`src/rtl/fwd_pkg.sv`:
```
// fwd_pkg: shared select codes, pipeline tag-entry type and liveness helper for the forwarding controller
package fwd_pkg;
    localparam int REG_W = 5;
    localparam logic [2:0] SEL_RF  = 3'b000;
    localparam logic [2:0] SEL_EX  = 3'b001;
    localparam logic [2:0] SEL_MEM = 3'b010;
    localparam logic [2:0] SEL_WB  = 3'b011;
    localparam logic [2:0] SEL_IMM = 3'b100;
    typedef struct packed {
        logic [REG_W-1:0] rd;
        logic             we;
        logic             load;
    } tag_t;
    // r0 is hardwired zero, so an entry only forwards when it writes a real register
    function automatic logic live(input tag_t t);
        return t.we && (t.rd != '0);
    endfunction
endpackage

```
`src/rtl/fwd_sel_ctrl_if.sv`:
```
// fwd_sel_ctrl_if: decode-side bundle into the forwarding controller
//   master: drives hold, flush and the decode fields; receives sel_a, sel_b, stall
//   slave : the controller side
interface fwd_sel_ctrl_if #(parameter int REG_BITS = 5);
    logic                hold;
    logic                flush;
    logic                d_valid;
    logic [REG_BITS-1:0] d_rs;
    logic [REG_BITS-1:0] d_rt;
    logic                d_use_rs;
    logic                d_use_rt;
    logic                d_use_imm;
    logic [REG_BITS-1:0] d_rd;
    logic                d_we;
    logic                d_load;
    logic [2:0]          sel_a;
    logic [2:0]          sel_b;
    logic                stall;
    modport master (
        output hold, flush, d_valid, d_rs, d_rt, d_use_rs, d_use_rt, d_use_imm, d_rd, d_we, d_load,
        input  sel_a, sel_b, stall
    );
    modport slave (
        input  hold, flush, d_valid, d_rs, d_rt, d_use_rs, d_use_rt, d_use_imm, d_rd, d_we, d_load,
        output sel_a, sel_b, stall
    );
endinterface

```
`src/rtl/fwd_match.sv`:
```
// fwd_match: priority compare of one source specifier against the E, M, W tag entries
//   src, used  : source specifier and whether it is read
//   e, m, w    : tag entries, youngest first
//   code       : SEL_EX / SEL_MEM / SEL_WB / SEL_RF
//   load_hit   : source matches a live load sitting in E
//   FWD_WB_EN  : when defined, W matches forward from the late latch; otherwise the
//                W comparator is absent and the register file write-through covers W
module fwd_match
    import fwd_pkg::*;
(
    input  logic [REG_W-1:0] src,
    input  logic             used,
    input  tag_t             e,
    input  tag_t             m,
    input  tag_t             w,
    output logic [2:0]       code,
    output logic             load_hit
);
    logic hit_e, hit_m, hit_w;
    assign hit_e = used && live(e) && (src == e.rd);
    assign hit_m = used && live(m) && (src == m.rd);
`ifdef FWD_WB_EN
    assign hit_w = used && live(w) && (src == w.rd);
`else
    logic unused_w;
    assign unused_w = ^w;
    assign hit_w    = 1'b0;
`endif
    assign code     = hit_e ? SEL_EX : hit_m ? SEL_MEM : hit_w ? SEL_WB : SEL_RF;
    assign load_hit = hit_e && e.load;
endmodule

```
`src/rtl/fwd_sel_ctrl.sv`:
```
// fwd_sel_ctrl: operand-forwarding controller with load-use stall and bubble insertion
//   clk   : pipeline clock, rising edge
//   reset : asynchronous, active-high; clears tags and selects
//   bus   : fwd_sel_ctrl_if.slave (hold, flush, decode fields in; sel_a, sel_b, stall out)
//   FWD_WB_EN : enables W-stage forwarding (code 011), see fwd_match
//   REG_BITS must not exceed fwd_pkg::REG_W
module fwd_sel_ctrl
    import fwd_pkg::*;
#(
    parameter int REG_BITS = 5
)(
    input  logic          clk,
    input  logic          reset,
    fwd_sel_ctrl_if.slave bus
);
    tag_t                e, m, w;
    logic [2:0]          sel_a_q, sel_b_q, code_a, code_b;
    logic                lh_a, lh_b, bubble;
    logic [REG_BITS-1:0] rs_in, rt_in, rd_in;
    assign rs_in = bus.d_rs;
    assign rt_in = bus.d_rt;
    assign rd_in = bus.d_rd;
    fwd_match u_match_a (
        .src(REG_W'(rs_in)), .used(bus.d_use_rs),
        .e(e), .m(m), .w(w), .code(code_a), .load_hit(lh_a)
    );
    // an immediate operand B reads no register, so it can neither forward nor stall
    fwd_match u_match_b (
        .src(REG_W'(rt_in)), .used(bus.d_use_rt && !bus.d_use_imm),
        .e(e), .m(m), .w(w), .code(code_b), .load_hit(lh_b)
    );
    assign bus.stall = bus.d_valid && (lh_a || lh_b);
    assign bubble    = bus.flush || bus.stall || !bus.d_valid;
    assign bus.sel_a = sel_a_q;
    assign bus.sel_b = sel_b_q;
    always_ff @(posedge clk or posedge reset) begin
        if (reset) begin
            e       <= '0;
            m       <= '0;
            w       <= '0;
            sel_a_q <= SEL_RF;
            sel_b_q <= SEL_RF;
        end else if (!bus.hold) begin
            w       <= m;
            m       <= e;
            e       <= bubble ? '0 : tag_t'{rd: REG_W'(rd_in), we: bus.d_we, load: bus.d_load};
            sel_a_q <= bubble ? SEL_RF : code_a;
            sel_b_q <= bubble ? SEL_RF : bus.d_use_imm ? SEL_IMM : code_b;
        end
    end
endmodule

```
`src/flat_wrapper.sv`:
```
// flat-port wrapper written by rule: the top's interface ports become plain ports
module fwd_sel_ctrl_flat import fwd_pkg::*;
#(
    parameter int REG_BITS = 5
)
  (clk, reset, bus_hold, bus_flush, bus_d_valid, bus_d_rs, bus_d_rt, bus_d_use_rs, bus_d_use_rt, bus_d_use_imm, bus_d_rd, bus_d_we, bus_d_load, bus_sel_a, bus_sel_b, bus_stall);
  fwd_sel_ctrl_if #(.REG_BITS(REG_BITS)) bus_i ();
  input  logic clk;
  input  logic reset;
  input wire logic [$bits(bus_i.hold)-1:0] bus_hold;
  input wire logic [$bits(bus_i.flush)-1:0] bus_flush;
  input wire logic [$bits(bus_i.d_valid)-1:0] bus_d_valid;
  input wire logic [$bits(bus_i.d_rs)-1:0] bus_d_rs;
  input wire logic [$bits(bus_i.d_rt)-1:0] bus_d_rt;
  input wire logic [$bits(bus_i.d_use_rs)-1:0] bus_d_use_rs;
  input wire logic [$bits(bus_i.d_use_rt)-1:0] bus_d_use_rt;
  input wire logic [$bits(bus_i.d_use_imm)-1:0] bus_d_use_imm;
  input wire logic [$bits(bus_i.d_rd)-1:0] bus_d_rd;
  input wire logic [$bits(bus_i.d_we)-1:0] bus_d_we;
  input wire logic [$bits(bus_i.d_load)-1:0] bus_d_load;
  output wire logic [$bits(bus_i.sel_a)-1:0] bus_sel_a;
  output wire logic [$bits(bus_i.sel_b)-1:0] bus_sel_b;
  output wire logic [$bits(bus_i.stall)-1:0] bus_stall;
  assign bus_i.hold = bus_hold;
  assign bus_i.flush = bus_flush;
  assign bus_i.d_valid = bus_d_valid;
  assign bus_i.d_rs = bus_d_rs;
  assign bus_i.d_rt = bus_d_rt;
  assign bus_i.d_use_rs = bus_d_use_rs;
  assign bus_i.d_use_rt = bus_d_use_rt;
  assign bus_i.d_use_imm = bus_d_use_imm;
  assign bus_i.d_rd = bus_d_rd;
  assign bus_i.d_we = bus_d_we;
  assign bus_i.d_load = bus_d_load;
  assign bus_sel_a = bus_i.sel_a;
  assign bus_sel_b = bus_i.sel_b;
  assign bus_stall = bus_i.stall;
  fwd_sel_ctrl #(.REG_BITS(REG_BITS)) u_core (.clk(clk), .reset(reset), .bus(bus_i));
endmodule
```
`config.mk`:
```
export PLATFORM = ihp-sg13g2
export DESIGN_NAME = fwd_sel_ctrl_flat
export DESIGN_NICKNAME = d
export VERILOG_FILES = /design/src/rtl/fwd_pkg.sv /design/src/rtl/fwd_sel_ctrl_if.sv /design/src/rtl/fwd_match.sv /design/src/rtl/fwd_sel_ctrl.sv /design/src/flat_wrapper.sv
export SDC_FILE = /design/constraint.sdc
export NUM_CORES = 1
export LEC_CHECK = 0
export BUFFER_PORTS_ARGS = -buffer_cell sg13g2_buf_2
export CAP_MARGIN = 20
export CORE_AREA = 30 30 93 96
export DETAILED_ROUTE_END_ITERATION = 16
export DIE_AREA = 0 0 123 126
export PLACE_DENSITY_LB_ADDON = 0.12
export SYNTH_ARGS = -nofsm -noshare
export SYNTH_HDL_FRONTEND = slang
export SYNTH_SLANG_ARGS = --single-unit
```
`constraint.sdc`:
```
create_clock -name clk -period 2.9 [get_ports clk]
set_input_delay 0.58 -clock clk [delete_from_list [all_inputs] [get_ports clk]]
set_output_delay 0.58 -clock clk [all_outputs]
set_load 0.05 [all_outputs]
```
# Word-level counts from Yosys, hierarchy flattened
# Index checks and enable logic that the tools add are counted.
[word_totals]
register_bits = 19
latchBits = 0
mem_bits_rw = 0
rom_bits = 0
inputBits = 25
output_inout_bits = 7
wordCells = 40
n_memories = 0
[op_classes]
n_addsub = 0
mul = 0
div = 0
magnitude_cmp = 0
eq_ne = 4
shift = 0
muxes = 8
bitwise = 0
n_reduce_logical = 21
[ops]
columns = ["operator", "count"]
rows = [
  ["5-bit == test", 4],
  ["1-bit logical AND", 14],
  ["2-bit two-way mux", 5],
  ["5-bit nonzero test", 2],
  ["7-bit two-way mux", 1],
  ["3-bit two-way mux", 2],
  ["1-bit logical OR", 3],
  ["1-bit logical NOT", 2],
]

# Logic depth before layout (Yosys ltp)
# Gate-level depths: netlist of the first run.
[logic_depth]
word_depth = 10
ltp_mapped = 5
mapped_depth_nobuf = 5

# Modules after synthesis
# A second synthesis of the first run with hierarchy kept.
[hier_totals]
cells_unflattened = 146
hier_area_um2 = 2636.3
[by_module_without_submodules]
columns = ["module", "n_inst", "cells_per_inst", "area_per_inst_um2", "seq_area_each_um2"]
rows = [
  ["fwd_sel_ctrl", 1, 94, 2030.3, 1322.7],
  ["fwd_match", 2, 26, 303.0, 0.0],
]

# Worst setup path after synthesis of the first run
# OpenSTA, ideal clock, no wires.
[synth_path]
kind = "input port to output port"
startpoint = "input port bus_d_rt[4]"
endpoint = "output port bus_stall"
arrival_ps = 1489
t_required_ps = 2320
setup_slack_ps = 831
path_stages = 4
path_buffers = 0
cell_sequence = "xor2_1 > nor4_2 > a22oi_1 > nor3_1"
[synth_between]
elab_chain_cells = 5
[synth_rtl]
columns = ["item", "line_no", "text"]
rows = [
  ["start: declaration", "flat_wrapper.sv:14", "input wire logic [$bits(bus_i.d_rt)-1:0] bus_d_rt;"],
  ["5-bit == test", "fwd_match.sv:20", "assign hit_e = used && live(e) && (src == e.rd);"],
  ["1-bit logical AND", "fwd_match.sv:20", ""],
  ["1-bit logical AND", "fwd_match.sv:30", "assign load_hit = hit_e && e.load;"],
  ["1-bit logical OR", "fwd_sel_ctrl.sv:32", "assign bus.stall = bus.d_valid && (lh_a || lh_b);"],
  ["1-bit logical AND", "fwd_sel_ctrl.sv:32", ""],
  ["end: declaration", "flat_wrapper.sv:23", "output wire logic [$bits(bus_i.stall)-1:0] bus_stall;"],
]
# No other way between the ends.

# Worst setup path in the final report of the first run
[layout_path]
startpoint = "input port bus_d_rt[3]"
endpoint = "output port bus_stall"
# The elaborated chain is that of the path after synthesis.

==> results.yml, run 1 <==
logic_synthesis:
  ys_seq_area_frac: 0.4696
  synthTopCellsByArea: "dfrbpq_1 (47%), xnor2_1 (9.3%), nand2_1 (8.1%)"
  syn_inst: 116
  netlist.top_cell.by_area: "dfrbpq_1"
  yosysTopAreaCellShare: 0.4696
  yosys_warnings: 1
  synth_nets: 141
  ys_seq_elements: 18
  syn_area_sq_mm: 0.001878
  syn_area_per_cell_sq_um: 16.19
  yosysUniqueCellTypes: 22
floorplanning:
  start_util: 0.4683
  tap_cells: 0
  die-area_sq_mm: 0.01550
  rows: 17
  die_h_um: 126
  io_pins: 32
  core_area_sq_mm: 0.004010
  chipWidth_um: 123
clock_network:
  clockBufferDepth: 2
  postCtsSetupRepairBufs: 0
  cts_buffers: 5
  clk_latency_ns: 0.19
  cts_sinks: 18
  cts-root-buf: "buf_2"
  tritoncts: "built"
  cts_hold_buf: 0
  cts.repair.resized: 0
  path_clk_slew_ns: 0.05
  cts.htree.levels: 2
placed_design:
  post_dp_cell_area_sq_mm: 0.002165
  gp_congestion: 0.4928
  port-buffer-count: 30
  dp_hpwl_mm: 3.313
sta:
  drv_fanout: 0
  setup_viol: 0
  hold_viol: 0
  drv_slew: 0
  slew_headroom: 0.8414
  setup_tns_ns: 0
  rsz0062_at_grt: "false"
  worstMarginPinSlew_ns: 0.3976
  finalCriticalPeriod_ns: 1.980
  skew_ns: 0.003408
  max_freq_ghz: 0.5050
  fin_crit_sh: 0.6828
power:
  p_clk_frac: 0.179
  pwr-share-seq: 0.705
  netSwitchingFraction: 0.1836
  cellLeakagePower_uw: 0.1177
  p_total_uw: 508.2
  p_switching_uw: 93.33
  peakVddDrop_v: 0.002057
  power_density_mw_per_mm2: 228.8
  p_int_uw: 414.8
  share_comb_of_total_power: 0.116
routing:
  dr.pass1.iters: 4
  first_iter_violations: 26
  routed_wl_mm: 3.964
  num_vias: 828
  drc: 0
  ant_nets: 0
  wire_per_inst_um: 25.57
  vias_per_cell: 5.342
layout:
  seq_area_sq_um: 881.8
  area_growth_pct: 18.26
  layout.nets: 180
  layout-drive-gt1-share: 0.2452
  antennaDiodeCount: 0
  num-fill-cells: 245
  mostFrequentLayoutCell: "buf_2"
  fin_area_sq_mm: 0.002221
  multi_input_area_sq_um: 901.8
  final_cell_mix: "buf_2 (35), nand2_1 (21), dfrbpq_1 (18), o21ai_1 (14), inv_1 (14)"
global_routing:
  grt_pass1_vias: 952
  grt_antenna_before_repair: 0
  track_usage: 0.03563
  grt_max_degree: 9
  grt_pass1_wl_mm: 5.997
  grt_overflow: 0
setup_path:
  worst-setup-path-type: "primary input to output pin"
  worst-r2r-cell-count: 5
  worst_ep_required_time_ns: 2.32
  path_max_fanout: 3
  regToRegSetupSlack_ns: 1.58
  worstPathArrival_ns: 1.40
  reg2reg_from: "u_core.e[3]"
  crit_path_start_kind: "primary input"
  endpoint: "bus_stall"
  timing.rr.end: "u_core.e[1]"
  crit_path_end_kind: "output pin"
  critPathLaunch: "bus_d_rt[3]"
hold_path:
  hold_class: "flip-flop to flip-flop"
job:
  max-cap-violations: 0
outcome:
  status: "finished clean"
==> power groups by stage <==
stage	registers [uW]	clock network (uW)	logic [uW]
floorplan	362	0	37.0
global placement	364	0	57.5
detailed placement	364	0	58.8
CTS	358	93.0	59.1
global route	358	103	64.9
finish	358	91.0	59.0
==> per-stage QoR <==
stage / std cells / hold slack (ns) / worst slack (ns) / utilization
6_report: 155 / 0.2921 / 0.9199 / 0.5538
5_1_grt: 155 / 0.3200 / 0.8271 / 0.5538
4_1_cts: 155 / 0.2970 / 0.9210 / 0.5538
3_5_place_dp: 148 / 0.2807 / 0.9232 / 0.5398
3_3_place_gp: 148 / 0.2767 / 0.9338 / 0.5398
2_1_floorplan: 116 / 0.2678 / 0.8312 / -
==> area by class of cell <==
| type | count | share of cell area |
|---|---|---|
| clock buffer | 5 | 0.02042 |
| clock inverter | 2 | 0.004902 |
| inverter | 12 | 0.02941 |
| multi-input combinational | 82 | 0.4060 |
| sequential | 18 | 0.3971 |
| tie | 1 | 0.003268 |
| timing repair buffer | 35 | 0.1389 |
==> state kept, by name, summed over array words and instances (netlist names) <==
signal	cells
u_core.m	6
u_core.bus.sel_b	3
u_core.bus.sel_a	2
u_core.e	7
==> layer usage <==
| metal | up-vias | wire length, um | GRT usage |
|---|---|---|---|
| Metal4 | 0 | 24 | 0 |
| Metal5 | - | 0 | 0 |
| Metal3 | 4 | 1591 | 0.05583 |
| Metal2 | 351 | 2349 | 0.09113 |
| Metal1 | 473 | - | - |
==> cell families after synthesis <==
| logic type | Yosys count | synth area share |
|---|---|---|
| muxes | 4 | 0.03962 |
| other | 1 | 0.003865 |
| xor gates and xnor gates | 20 | 0.1546 |
| and+or+nand+nor | 39 | 0.1923 |
| buffers and inverters | 15 | 0.04638 |
| DFF | 18 | 0.4696 |
| AOI/OAI and AO/OA | 19 | 0.09368 |
==> worst max-delay path, stage by stage <==
cell and delay (ns):
buf_2 0.07, xor2_1 0.11, nor4_2 0.20, a22oi_1 0.14, nor3_1 0.12, buf_2 0.17
==> how the worst min path moves through the flow <==
stage,cells past startpoint,start,to,slack [ns]
2_1_floorplan,2,u_core.m[1],u_core.m[1],0.27
3_5_place_dp,2,u_core.bus.sel_a[0],u_core.bus.sel_a[0],0.28
4_1_cts,2,u_core.bus.sel_a[0],u_core.bus.sel_a[0],0.30
3_3_place_gp,2,u_core.bus.sel_b[0],u_core.bus.sel_b[0],0.28
5_1_grt,2,u_core.bus.sel_a[0],u_core.bus.sel_a[0],0.32
6_report,2,u_core.bus.sel_a[0],u_core.bus.sel_a[0],0.29
==> synthesized netlist by cell type <==
cell,number
tielo,1
nand3_1,3
mux2_1,3
nand4_1,2
dfrbpq_1,18
xor2_1,8
a22oi_1,2
inv_1,12
and3_1,1
a21oi_1,3
xnor2_1,12
mux2_2,1
nor2_1,1
nor4_1,2
nor4_2,2
or4_1,2
buf_1,3
nor2b_1,1
and2_1,2
nand2_1,21
nor3_1,2
o21ai_1,14
Power figures use the tool's default switching activity.
==> run 2: changes to the inputs <==
- clock period: 2.9 -> 1.93 ns (I/O delays scaled with it)
==> run 2 against run 1 <==
Against the previous run:
- critical path depth did not move
- setup slack lost 0.59 ns
- sequential share of layout area is the same
- core utilization is the same
- total power increased by 51%
- register-to-register slack got worse by 0.96 ns
- count of clock-buffer cells in the layout did not move
- final area unchanged
- final cell count did not move
==> results.yml, run 2 (synthesized netlist as in run 1, its figures left out) <==
routing:
  ant_nets: 0
  wire_per_inst_um: 25.01
  metal3_length_mm: 1.659
  dr.pass1.iters: 4
  first_iter_violations: 50
  metal2_length_mm: 2.199
  routed_wl_mm: 3.877
  drc: 0
  vias_per_cell: 5.432
  num_vias: 842
  wl_metal4_um: 18
layout:
  num-fill-cells: 236
  final_cell_mix: "buf_2 (35), nand2_1 (21), dfrbpq_1 (18), o21ai_1 (14), inv_1 (14)"
  fin_area_sq_mm: 0.002221
  largest_reg_flops: 7
  utilization: 0.5538
  area_growth_pct: 18.26
  mostFrequentLayoutCell: "buf_2"
  layout-drive-gt1-share: 0.2452
  antennaDiodeCount: 0
  layout.nets: 180
  multi_input_area_sq_um: 901.8
  largest-register: "u_core.e"
  seq_area_sq_um: 881.8
placed_design:
  gp_congestion: 0.4924
  post_dp_cell_area_sq_mm: 0.002165
  post-place-ws_ns: 0.3291
  port-buffer-count: 30
  dp_hpwl_mm: 3.251
clock_network:
  clk_latency_ns: 0.19
  cts-root-buf: "buf_2"
  path_clk_slew_ns: 0.06
  postCtsSetupRepairBufs: 0
  cts_hold_buf: 0
  tritoncts: "built"
  cts.repair.resized: 0
  clockBufferDepth: 2
  cts_buffers: 5
  cts.htree.levels: 2
  cts_sinks: 18
power:
  power_density_mw_per_mm2: 344.9
  cellLeakagePower_uw: 0.1209
  peakVddDrop_v: 0.002737
setup_path:
  worst-setup-path-type: "primary input to output pin"
  crit_path_start_kind: "primary input"
  critPathBufInv: 2
  crit_top_cell: "buf_2"
  worst_ep_required_time_ns: 1.54
  crit_path_end_kind: "output pin"
  cpPeakStageDelay_ns: 0.19
  cp_top_family: "simple AND/OR/NAND/NOR gates"
  worstPathArrival_ns: 1.22
  path_max_fanout: 3
  crit_chain: "buf_2, xor2_1, nor4_2, a22oi_1, nor3_1, buf_2"
  cp_slowest_cell: "nor4_2"
hold_path:
  hold_class: "flip-flop to flip-flop"
floorplanning:
  tap_cells: 0
  chipWidth_um: 123
  die-area_sq_mm: 0.01550
  core_area_sq_mm: 0.004010
  io_pins: 32
  start_util: 0.4683
  die_h_um: 126
  rows: 17
global_routing:
  grt_antenna_before_repair: 0
  grt_pass1_vias: 915
  track_usage: 0.03479
  grt_overflow: 0
  grt_pass1_wl_mm: 5.803
  grt_max_degree: 9
sta:
  fin_crit_sh: 0.8307
  worstMarginPinSlew_ns: 0.3956
  holdWs_ns: 0.2955
  hold_viol: 0
  skew_ns: 0.007142
  setup_viol: 0
  max_freq_ghz: 0.6238
  rsz0062_at_grt: "false"
  setup_tns_ns: 0
  finalCriticalPeriod_ns: 1.603
  timing.final.ws_setup_ns: 0.3268
  slew_headroom: 0.8422
  drv_slew: 0
  drv_fanout: 0
outcome:
  status: "finished clean"
job:
  max-cap-violations: 0
[run 2: cell counts in the layout (fill, tap and decap cells not counted)]
No cell type changed its count.
[run 2: final cells by class]
class | instances | area share
sequential | 18 | 0.3971
inverter | 12 | 0.02941
clock inverter | 2 | 0.004902
timing repair buffer | 35 | 0.1389
clock buffer | 5 | 0.02042
multi-input combinational | 82 | 0.4060
tie | 1 | 0.003268
[run 2: path summary, 6_finish.rpt]
check	startpoint	end	slack, ns	depth (start not counted)
setup / recovery	bus_d_rs[1]	bus_stall	0.33	6
hold / removal	u_core.e[1]	u_core.e[1]	0.30	2
setup reg to reg	u_core.e[3]	u_core.bus.sel_b[2]	0.62	5
hold reg to reg	u_core.e[1]	u_core.e[1]	0.30	2
max in group asynchronous	reset	u_core.e[6]	1.18	3
min in group asynchronous	reset	u_core.m[1]	0.46	2
[run 2: where the power goes]
part	total [uW]	switching (uW)	internal, uW
Sequential	538	13.9	524
Clock	140	85.4	54.6
Combinational	88.0	43.4	44.6
[run 2: metrics by stage]
stage / std cells / total power, uW
floorplan: 116 / 599.6
global route: 155 / 790.8
CTS: 155 / 768.0
finish: 155 / 765.9
global placement: 148 / 632.8
detailed placement: 148 / 634.5
[run 2: worst min-delay path: stages, from the launching register on]
cell and delay [ns]:
dfrbpq_1 0.19, nand2_1 0.04, o21ai_1 0.04
[run 2: metal layers]
layer,vias up,part of all wire,global-route usage
Metal1,475,-,-
Metal5,-,0,0
Metal3,4,0.43,0.05516
Metal2,363,0.57,0.08814
Metal4,0,0.0046,0
==> run 3: changes to the inputs <==
- ABC_AREA: default -> 1
- CORE_AREA: 30 30 93 96 -> default
- CORE_MARGIN: default -> 30
- CORE_UTILIZATION: default -> 54
- DIE_AREA: 0 0 123 126 -> default
- clock period: 1.93 -> 1.65 ns (I/O delays scaled with it)
==> run 3 against run 2 <==
Against the previous run:
- first-iteration DRC count increased by 120%
- global-route usage increased by 0.84 points
- sequential share of layout area decreased by 3.8 points
- sequential cell count unchanged
- sequential power increased by 17%
- final area increased by 11%
- non-clock buffer count increased by 4
- die area decreased by 2.6%
- final cell count increased by 32%
- register-to-register slack got worse by 0.19 ns
- count of clock-buffer cells in the layout unchanged
- critical path type is now flip-flop to output pin
- largest cell class unchanged
==> results.yml, run 3 <==
job:
  max-cap-violations: 0
sta:
  finalCriticalPeriod_ns: 1.535
  drv_fanout: 0
  skew_ns: 0.005007
  max_freq_ghz: 0.6514
  slew_headroom: 0.9064
  fin_crit_sh: 0.9304
  rsz0062_at_grt: "false"
  setup_tns_ns: 0
  worstMarginPinSlew_ns: 0.2347
  setup_viol: 0
  drv_slew: 0
  hold_viol: 0
power:
  pwr-share-seq: 0.691
  p_int_uw: 730.4
  power_density_mw_per_mm2: 369.3
  p_clk_frac: 0.183
  p_total_uw: 911.3
  share_comb_of_total_power: 0.126
  netSwitchingFraction: 0.1984
  peakVddDrop_v: 0.002369
  cellLeakagePower_uw: 0.08687
  p_switching_uw: 180.8
floorplanning:
  rows: 16
  chipWidth_um: 122.8
  io_pins: 32
  die-area_sq_mm: 0.01509
  die_h_um: 122.8
  core_area_sq_mm: 0.003774
  start_util: 0.5649
  tap_cells: 0
global_routing:
  grt_antenna_before_repair: 0
  grt_pass1_wl_mm: 7.279
  grt_overflow: 0
  track_usage: 0.04323
  grt_pass1_vias: 1155
  grt_max_degree: 9
clock_network:
  cts-root-buf: "buf_2"
  cts_buffers: 5
  cts_hold_buf: 0
  cts.htree.levels: 2
  clk_latency_ns: 0.19
  tritoncts: "built"
  clockBufferDepth: 2
  path_clk_slew_ns: 0.06
  cts_sinks: 18
setup_path:
  crit_path_end_kind: "output pin"
  worstPathArrival_ns: 1.21
  worst-setup-path-type: "flip-flop to output pin"
  worst_ep_required_time_ns: 1.32
  path_max_fanout: 6
  crit_path_start_kind: "flip-flop"
logic_synthesis:
  yosysUniqueCellTypes: 21
  yosys_warnings: 1
  syn_area_per_cell_sq_um: 12.84
  syn_area_sq_mm: 0.002132
  yosysTopAreaCellShare: 0.4136
  synthMostInstantiatedCell: "nand2_1"
  netlist.top_cell.by_area: "dfrbpq_1"
  synth_nets: 191
  synthTopCellsByCount: "nand2_1 (42), nor2_1 (26), dfrbpq_1 (18), nand3_1 (17), inv_1 (14)"
  synthTopCellsByArea: "dfrbpq_1 (41%), nand2_1 (14%), nor2_1 (8.9%)"
  ys_seq_area_frac: 0.4136
  synth-main-ff-cell: "dfrbpq_1"
  syn_inst: 166
  ys_seq_elements: 18
layout:
  area_growth_pct: 15.74
  num-fill-cells: 232
  fin_area_sq_mm: 0.002468
  final_cell_mix: "nand2_1 (42), buf_2 (35), nor2_1 (26), nand3_1 (17)"
  antennaDiodeCount: 0
  layout-drive-gt1-share: 0.2049
  largest-register: "u_core.e"
  largest_reg_flops: 7
  mostFrequentLayoutCell: "nand2_1"
  layout.nets: 230
routing:
  first_iter_violations: 110
  wire_per_inst_um: 23.02
  dr.pass1.iters: 4
  routed_wl_mm: 4.719
  num_vias: 1105
  drc: 0
  vias_per_cell: 5.390
  ant_nets: 0
placed_design:
  dp_hpwl_mm: 3.880
  port-buffer-count: 30
  gp_congestion: 0.5065
  post_dp_cell_area_sq_mm: 0.002408
outcome:
  status: "finished clean"
hold_path:
  hold_class: "flip-flop to flip-flop"
## run 3: cell count changes after synthesis, sizes merged, moves of 3 or more
cell   previous run  this run
xnor2            12         7
nor2              1        27
inv              12        16
nand3             3        17
buf               3         7
nor2b             1        11
nand2            21        44
mux2              4         1
nor4              4         0
o21ai            14         5
## run 3: power groups by stage
| stage | Sequential (uW) | Combinational, uW | Clock (uW) |
|---|---|---|---|
| after floorplan | 635 | 72.9 | 0 |
| after global placement | 637 | 109 | 0 |
| after detailed placement | 638 | 113 | 0 |
| after CTS | 629 | 114 | 166 |
| after global routing | 630 | 126 | 185 |
| final | 630 | 115 | 167 |
## run 3: area by class of cell
class	count	area, sq um	share of cell area
Inverter	16	94.35	0.03824
Sequential cell	18	885.4	0.3588
Clock inverter	2	10.89	0.004412
Timing Repair Buffer	39	337.5	0.1368
Tie cell	1	7.258	0.002941
Multi-Input combinational cell	124	1087	0.4404
Clock buffer	5	45.36	0.01838
## run 3: worst max-delay path, stage by stage, from the launching register on
cell	delay [ns]
dfrbpq_1	0.25
xnor2_1	0.12
nand2_1	0.06
nor2_1	0.08
nand3_1	0.14
nand2_1	0.08
nand2_2	0.09
inv_1	0.04
buf_2	0.14
## run 3: kinds of logic after synthesis
kind of cell | Yosys count | share of synthesized area
buffers and inverters | 23 | 0.07319
flip-flops | 18 | 0.4136
XOR/XNOR | 13 | 0.08851
AND/OR/NAND/NOR | 101 | 0.3745
AO/OA/AOI/OAI | 9 | 0.03830
multiplexers | 1 | 0.008511
other | 1 | 0.003404
## run 3: through the flow
stage | setup slack [ns] | instances | hold slack [ns] | util
2_1_floorplan | 0.2926 | 166 | 0.2677 | -
3_3_place_gp | 0.2168 | 198 | 0.2834 | 0.6380
3_5_place_dp | 0.1839 | 198 | 0.2850 | 0.6380
4_1_cts | 0.08467 | 205 | 0.3029 | 0.6529
5_1_grt | 0.02062 | 205 | 0.3227 | 0.6538
6_report | 0.1149 | 205 | 0.3001 | 0.6538
## run 3: final timing paths
check,endpoint,start,slack (ns),depth (start not counted)
max,bus_stall,u_core.e[3],0.11,8
min reg2reg,u_core.bus.sel_b[1],u_core.bus.sel_b[1],0.30,2
max reg2reg,u_core.bus.sel_b[1],u_core.e[3],0.43,9
max in group asynchronous,u_core.bus.sel_b[1],reset,0.92,3
min in group asynchronous,u_core.e[1],reset,0.42,2
min,u_core.bus.sel_b[1],u_core.bus.sel_b[1],0.30,2
## run 3: timing repair
action	4_1_cts	5_1_grt
gates resized for setup	0	2
setup endpoints to repair	0	1
setup buffers	0	0
## run 3: metal layers
metal | routed length, um | global-route usage | share of wire
Metal2 | 2635 | 0.1156 | 0.56
Metal3 | 2031 | 0.06346 | 0.43
Metal4 | 53 | 0 | 0.011
Metal5 | 0 | 0 | 0
